File: src/rtl/ps2_codes_pkg.sv
// Shared PS/2 set-2 scan codes, ASCII constants and decoder state encoding
// for the keyboard front-end blocks.
package ps2_codes_pkg;

  localparam logic [7:0] SC_F0     = 8'hF0;
  localparam logic [7:0] SC_E0     = 8'hE0;
  localparam logic [7:0] SC_LSHIFT = 8'h12;
  localparam logic [7:0] SC_RSHIFT = 8'h59;
  localparam logic [7:0] SC_ENTER  = 8'h5A;
  localparam logic [7:0] SC_SPACE  = 8'h29;
  localparam logic [7:0] SC_BKSP   = 8'h66;

  localparam logic [7:0] ASCII_NUL     = 8'h00;
  localparam logic [7:0] ASCII_BS      = 8'h08;
  localparam logic [7:0] ASCII_CR      = 8'h0D;
  localparam logic [7:0] ASCII_SPACE   = 8'h20;
  localparam logic [7:0] ASCII_ZERO    = 8'h30;
  localparam logic [7:0] ASCII_UPPER_A = 8'h41;
  localparam logic [7:0] ASCII_LOWER_A = 8'h61;

  localparam logic [1:0] ST_IDLE      = 2'd0;
  localparam logic [1:0] ST_BREAK     = 2'd1;
  localparam logic [1:0] ST_EXT       = 2'd2;
  localparam logic [1:0] ST_EXT_BREAK = 2'd3;

  function automatic logic is_shift_code(input logic [7:0] code);
    return (code == SC_LSHIFT) || (code == SC_RSHIFT);
  endfunction

endpackage

File: src/rtl/ps2_ascii_lut.sv
// Combinational set-2 scan code to ASCII translation for printable keys,
// digits, space, enter and backspace.
module ps2_ascii_lut
  import ps2_codes_pkg::*;
(
  input  logic [7:0] i_scan,
  input  logic       i_shift,
  output logic [7:0] o_ascii,
  output logic       o_hit
);

  logic       w_is_letter;
  logic [4:0] w_letter_idx;

  always_comb begin
    w_is_letter  = 1'b1;
    w_letter_idx = '0;
    case (i_scan)
      8'h1C: w_letter_idx = 5'd0;
      8'h32: w_letter_idx = 5'd1;
      8'h21: w_letter_idx = 5'd2;
      8'h23: w_letter_idx = 5'd3;
      8'h24: w_letter_idx = 5'd4;
      8'h2B: w_letter_idx = 5'd5;
      8'h34: w_letter_idx = 5'd6;
      8'h33: w_letter_idx = 5'd7;
      8'h43: w_letter_idx = 5'd8;
      8'h3B: w_letter_idx = 5'd9;
      8'h42: w_letter_idx = 5'd10;
      8'h4B: w_letter_idx = 5'd11;
      8'h3A: w_letter_idx = 5'd12;
      8'h31: w_letter_idx = 5'd13;
      8'h44: w_letter_idx = 5'd14;
      8'h4D: w_letter_idx = 5'd15;
      8'h15: w_letter_idx = 5'd16;
      8'h2D: w_letter_idx = 5'd17;
      8'h1B: w_letter_idx = 5'd18;
      8'h2C: w_letter_idx = 5'd19;
      8'h3C: w_letter_idx = 5'd20;
      8'h2A: w_letter_idx = 5'd21;
      8'h1D: w_letter_idx = 5'd22;
      8'h22: w_letter_idx = 5'd23;
      8'h35: w_letter_idx = 5'd24;
      8'h1A: w_letter_idx = 5'd25;
      default: w_is_letter = 1'b0;
    endcase
  end

  always_comb begin
    o_ascii = ASCII_NUL;
    o_hit   = 1'b1;
    if (w_is_letter) begin
      o_ascii = (i_shift ? ASCII_UPPER_A : ASCII_LOWER_A) + {3'b000, w_letter_idx};
    end else begin
      case (i_scan)
        8'h45:     o_ascii = ASCII_ZERO + 8'd0;
        8'h16:     o_ascii = ASCII_ZERO + 8'd1;
        8'h1E:     o_ascii = ASCII_ZERO + 8'd2;
        8'h26:     o_ascii = ASCII_ZERO + 8'd3;
        8'h25:     o_ascii = ASCII_ZERO + 8'd4;
        8'h2E:     o_ascii = ASCII_ZERO + 8'd5;
        8'h36:     o_ascii = ASCII_ZERO + 8'd6;
        8'h3D:     o_ascii = ASCII_ZERO + 8'd7;
        8'h3E:     o_ascii = ASCII_ZERO + 8'd8;
        8'h46:     o_ascii = ASCII_ZERO + 8'd9;
        SC_SPACE:  o_ascii = ASCII_SPACE;
        SC_ENTER:  o_ascii = ASCII_CR;
        SC_BKSP:   o_ascii = ASCII_BS;
        default:   o_hit   = 1'b0;
      endcase
    end
  end

endmodule

File: src/rtl/ps2_ascii_fifo.sv
// PS/2 scan-code decoder (make/break/extended, shift) feeding a small ASCII
// character FIFO drained with a valid/ready handshake.
module ps2_ascii_fifo
  import ps2_codes_pkg::*;
#(
  parameter int DEPTH  = 16,
  parameter int ADDR_W = 4
) (
  input  logic              clock,
  input  logic              resetn,
  input  logic [7:0]        ps2_key_data,
  input  logic              ps2_key_pressed,
  input  logic              clear,
  output logic [7:0]        out_ascii,
  output logic              out_valid,
  input  logic              out_ready,
  output logic [ADDR_W:0]   count,
  output logic              overflow
);

  localparam logic [ADDR_W:0] FULL_COUNT = (ADDR_W + 1)'(DEPTH);

  logic [1:0]        r_state;
  logic              r_shift;
  logic [ADDR_W-1:0] r_wr_ptr;
  logic [ADDR_W-1:0] r_rd_ptr;
  logic [ADDR_W:0]   r_count;
  logic              r_overflow;
  logic [7:0]        r_mem [DEPTH];

  logic [7:0] w_lut_ascii;
  logic       w_lut_hit;
  logic       w_valid;
  logic       w_full;
  logic       w_pop;
  logic       w_push_req;
  logic       w_push;
  logic       w_drop;

  ps2_ascii_lut u_lut (
    .i_scan  (ps2_key_data),
    .i_shift (r_shift),
    .o_ascii (w_lut_ascii),
    .o_hit   (w_lut_hit)
  );

  assign w_valid    = (r_count != '0);
  assign w_full     = (r_count == FULL_COUNT);
  assign w_pop      = w_valid & out_ready;
  assign w_push_req = ps2_key_pressed & (r_state == ST_IDLE) & w_lut_hit;
  // A full FIFO still accepts a push when the head is leaving in the same cycle.
  assign w_push     = w_push_req & (~w_full | w_pop);
  assign w_drop     = w_push_req & w_full & ~w_pop;

  always_ff @(posedge clock) begin
    if (!resetn || clear) begin
      r_state    <= ST_IDLE;
      r_shift    <= 1'b0;
      r_wr_ptr   <= '0;
      r_rd_ptr   <= '0;
      r_count    <= '0;
      r_overflow <= 1'b0;
    end else begin
      if (ps2_key_pressed) begin
        case (r_state)
          ST_IDLE: begin
            if (ps2_key_data == SC_F0)
              r_state <= ST_BREAK;
            else if (ps2_key_data == SC_E0)
              r_state <= ST_EXT;
            else if (is_shift_code(ps2_key_data))
              r_shift <= 1'b1;
          end
          ST_BREAK: begin
            if (is_shift_code(ps2_key_data))
              r_shift <= 1'b0;
            r_state <= ST_IDLE;
          end
          ST_EXT:  r_state <= (ps2_key_data == SC_F0) ? ST_EXT_BREAK : ST_IDLE;
          default: r_state <= ST_IDLE;
        endcase
      end
      if (w_push)
        r_wr_ptr <= r_wr_ptr + 1'b1;
      if (w_pop)
        r_rd_ptr <= r_rd_ptr + 1'b1;
      case ({w_push, w_pop})
        2'b10:   r_count <= r_count + 1'b1;
        2'b01:   r_count <= r_count - 1'b1;
        default: r_count <= r_count;
      endcase
      if (w_drop)
        r_overflow <= 1'b1;
    end
  end

  always_ff @(posedge clock) begin
    if (resetn && !clear && w_push)
      r_mem[r_wr_ptr] <= w_lut_ascii;
  end

  assign out_valid = w_valid;
  assign out_ascii = w_valid ? r_mem[r_rd_ptr] : ASCII_NUL;
  assign count     = r_count;
  assign overflow  = r_overflow;

endmodule

File: config.mk
export PLATFORM = asap7
export DESIGN_NAME = ps2_ascii_fifo
export DESIGN_NICKNAME = d
export VERILOG_FILES = /design/src/rtl/ps2_codes_pkg.sv /design/src/rtl/ps2_ascii_lut.sv /design/src/rtl/ps2_ascii_fifo.sv
export SDC_FILE = /design/constraint.sdc
export NUM_CORES = 1
export LEC_CHECK = 0
export BUFFER_PORTS_ARGS = -buffer_cell BUFx2_ASAP7_75t_R
export CAP_MARGIN = 40
export CORE_MARGIN = 1
export CORE_UTILIZATION = 56
export CORNER = BC
export DETAILED_ROUTE_END_ITERATION = 8
export PLACE_DENSITY = 0.78
export SYNTH_ARGS = -nofsm -noshare
export SYNTH_HDL_FRONTEND = slang
export SYNTH_SLANG_ARGS = --single-unit
export TNS_END_PERCENT = 1
File: constraint.sdc
# times in ps, capacitances in fF
create_clock -name clock -period 323 [get_ports clock]
set_clock_uncertainty 10 [all_clocks]
set_input_delay 32.3 -clock clock [delete_from_list [all_inputs] [get_ports clock]]
set_output_delay 32.3 -clock clock [all_outputs]
set_load 2 [all_outputs]
==> flow_summary.toml <==
[die]
rows = 52
die_x_um = 16.2
die_y_um = 16.2
die_area_um2 = 263
start_util_pct = 56.9
ios = 28
fp.coreArea_um2 = 199

[yosys]
synth_cell_types = 39
synthTopCellsByArea = "DFFHQNx1 34%, NAND2x1 12%, OA21x2 11%"
ys_async_sr_fraction_pct = 0
avgSynthCellArea_um2 = 0.123
synth_nets = 933
ys.flop_type = "DFFHQNx1"
yosysWarnings = 1
seq_area_frac_synth_pct = 34.3
yosys.area.top_type_share_pct = 34.3
syn_inst = 918
synth_common_cells = "159 x NAND2x1, 133 x DFFHQNx1, 123 x OA21x2"
netlist_area_um2 = 113
synth.most_common_cell = "NAND2x1"
synth_seq_cells = 133
yosysTopAreaCell = "DFFHQNx1"

[setup_path]
critPathKind = "reg2out"
arrival_ps = 273
worstPathCellList = "BUFx6f, OA211x2, OR3x1, OA211x2, OA21x2, BUFx2"
crit_path_max_incr_delay_ps = 49
start_kind = "flop"
end_kind = "primary output"
crit_path_frequent_cell = "OA211x2"
cp.required_ps = 281
cp_max_fo = 44
crit_slowest_cell = "DFFHQNx2"
ff2ff_setup_slack_ps = 25

[power]
power_switching_mw = 0.508
powerDensity_nw_per_um2 = 14800
p_leak_nw = 95.7
p_clk_share_pct = 39.9
p_int_mw = 1.39
combPwrFrac_pct = 24.1
peakVddDrop_mv = 4.57
switching_share_pct = 26.8
seqPwrFrac_pct = 36.0

[route]
vias = 8567
drcViolationCount = 0
wl_m3_um = 1200
top_layer = "M5"
firstDrtPassIters = 4
wl_m4_um = 245
wirelength_um = 2370
dr.first_iter.drc_count = 215
wl_m2_um = 897
avgRoutedWirePerCell_um = 2.12
antenna_left = 0
routed_via_density = 7.66

[cells_and_area]
fin_nets = 1016
layout.cells.non_filler = 1118
nFillCells = 1024
diodes = 0
multi_input_area_um2 = 66.0
syn_to_final_growth_pct = 13.8
drive_gt1_share_pct = 39.7
register_area_um2 = 38.8

[clock_network]
clock_latency_ps = 61
cts_max_level = 4
post-cts-setup-buffers = 0
clk_pin_slew_ps = 11
root_buffer = "BUFx4"
numClockSinks = 133
cts_buffers = 17
cts_tree = "built"
clockBufferDepth = 2

[sta]
fin_crit_sh_pct = 97.6
hold_viol_final = 0
tns_ps = 0
max_freq_mhz = 3170
worstMarginPinSlew_ps = 82.2
period_needed_ps = 315
slew_viol_final = 0
setup_viol = 0
slew-limit-headroom_pct = 74.3
rsz0062_at_grt = "false"

[global_route]
grt_use_total_pct = 11.1
grt_pass1_vias = 7616
grt_max_degree = 55
grt_pass1_wl_um = 3760
grt_overflow = 0

[run]
cap_viol_max_count = 0

[min_path]
min_path_type = "in2reg"

[status]
status = "completed"

[place]
hpwl_um = 1660
placed_cells = 1079
port_buffers = 26
place.gp.congestion = 0.572
## cells in the final DEF (no fill, tap or decap), types with 3 or more instances in the layout
master and n:
AND4x1 14, NOR3x1 3, OR3x1 48, OR2x2 11
BUFx3 75, XNOR2x2 4, AOI21x1 11, NAND2x2 4
XOR2x2 3, AO21x1 46, AND2x2 17, BUFx2 37
AOI211x1 7, AO211x2 13, BUFx24 3, OAI21x1 7
NOR2x1 15, AND3x1 34, NOR2x2 3, BUFx6f 12
INVx1 86, AND3x2 3, OA21x2 123, AND5x1 6
NAND2x1 159, OR4x1 15, AO32x1 14, AO221x1 6
OA211x2 63, BUFx10 16, DFFHQNx1 132
## per-stage QoR
step	setup WS, ps	hold WS [ps]	util [%]	area [um2]	total power, mW
2_1_floorplan	-23.6	26.6	-	113	1.05
3_3_place_gp	-22.5	27.5	61.4	122	1.16
3_5_place_dp	-27.7	27.8	61.4	122	1.16
4_1_cts	9.31	1.47	64.7	129	1.90
5_1_grt	1.29	1.90	64.7	129	1.94
6_report	7.73	3.40	64.7	129	1.90
## layer usage
metal / up-vias / global-route usage [%]
M1: 3373 / -
M2: 4588 / 26.0
M3: 574 / 23.0
M4: 32 / 2.51
M5: 0 / 2.08
M6: 0 / 0
M7: - / 0
## what timing repair did
item	in CTS	in global routing
hold buffers	7	0
hold endpoints to repair	6	0
resized for setup	1	0
endpoints found under the setup margin	7	0
## cell type report
class	count	area share, %
clock buffer	26	4.23
clock inverter	6	0.454
inverter	89	3.11
multi-input combinational	639	51.3
sequential	133	30.2
tap	104	2.36
tie	1	0.0340
timing repair buffer	120	8.33
## power groups by stage
stage	logic, mW	registers [mW]	clock network [mW]
floorplan	0.345	0.702	0
global placement	0.453	0.703	0
detailed placement	0.455	0.703	0
CTS	0.457	0.683	0.758
global route	0.475	0.684	0.780
finish	0.458	0.683	0.757
## worst max-delay path, delay by kind of cell, from the launching register on
kind                   cells  cell delay, ps
and+or+nand+nor            1              21
buffers and inverters      2              38
DFF                        1              49
AOI/OAI and AO/OA          3              82
## flip-flops by register name (all words and copies together) (netlist names), named ones only
name and cells:
r_mem 112, count 5, r_rd_ptr 4, r_wr_ptr 4
r_state 2, overflow 1, r_shift 1
## cells by family (layout without fill, tap and decap cells)
kind of cell	after synthesis	count (layout)	share of synthesized area, %
xor+xnor	7	7	0.994
fa+ha+maj	2	2	0.361
flops	133	133	34.3
compound gates	295	295	29.8
simple gates	335	335	27.1
other cells	1	1	0.0387
buf+inv	145	241	7.41
## final timing paths
path | depth (start not counted) | to | from
worst max-delay path | 6 | out_ascii[0] | flop
worst min-delay path | 4 | count[0] | resetn
worst min register to register | 1 | r_mem[4][6] | r_mem[4][6]
worst max register to register | 12 | count[3] | count[2]
No activity file was read; power rests on OpenSTA's default activity.
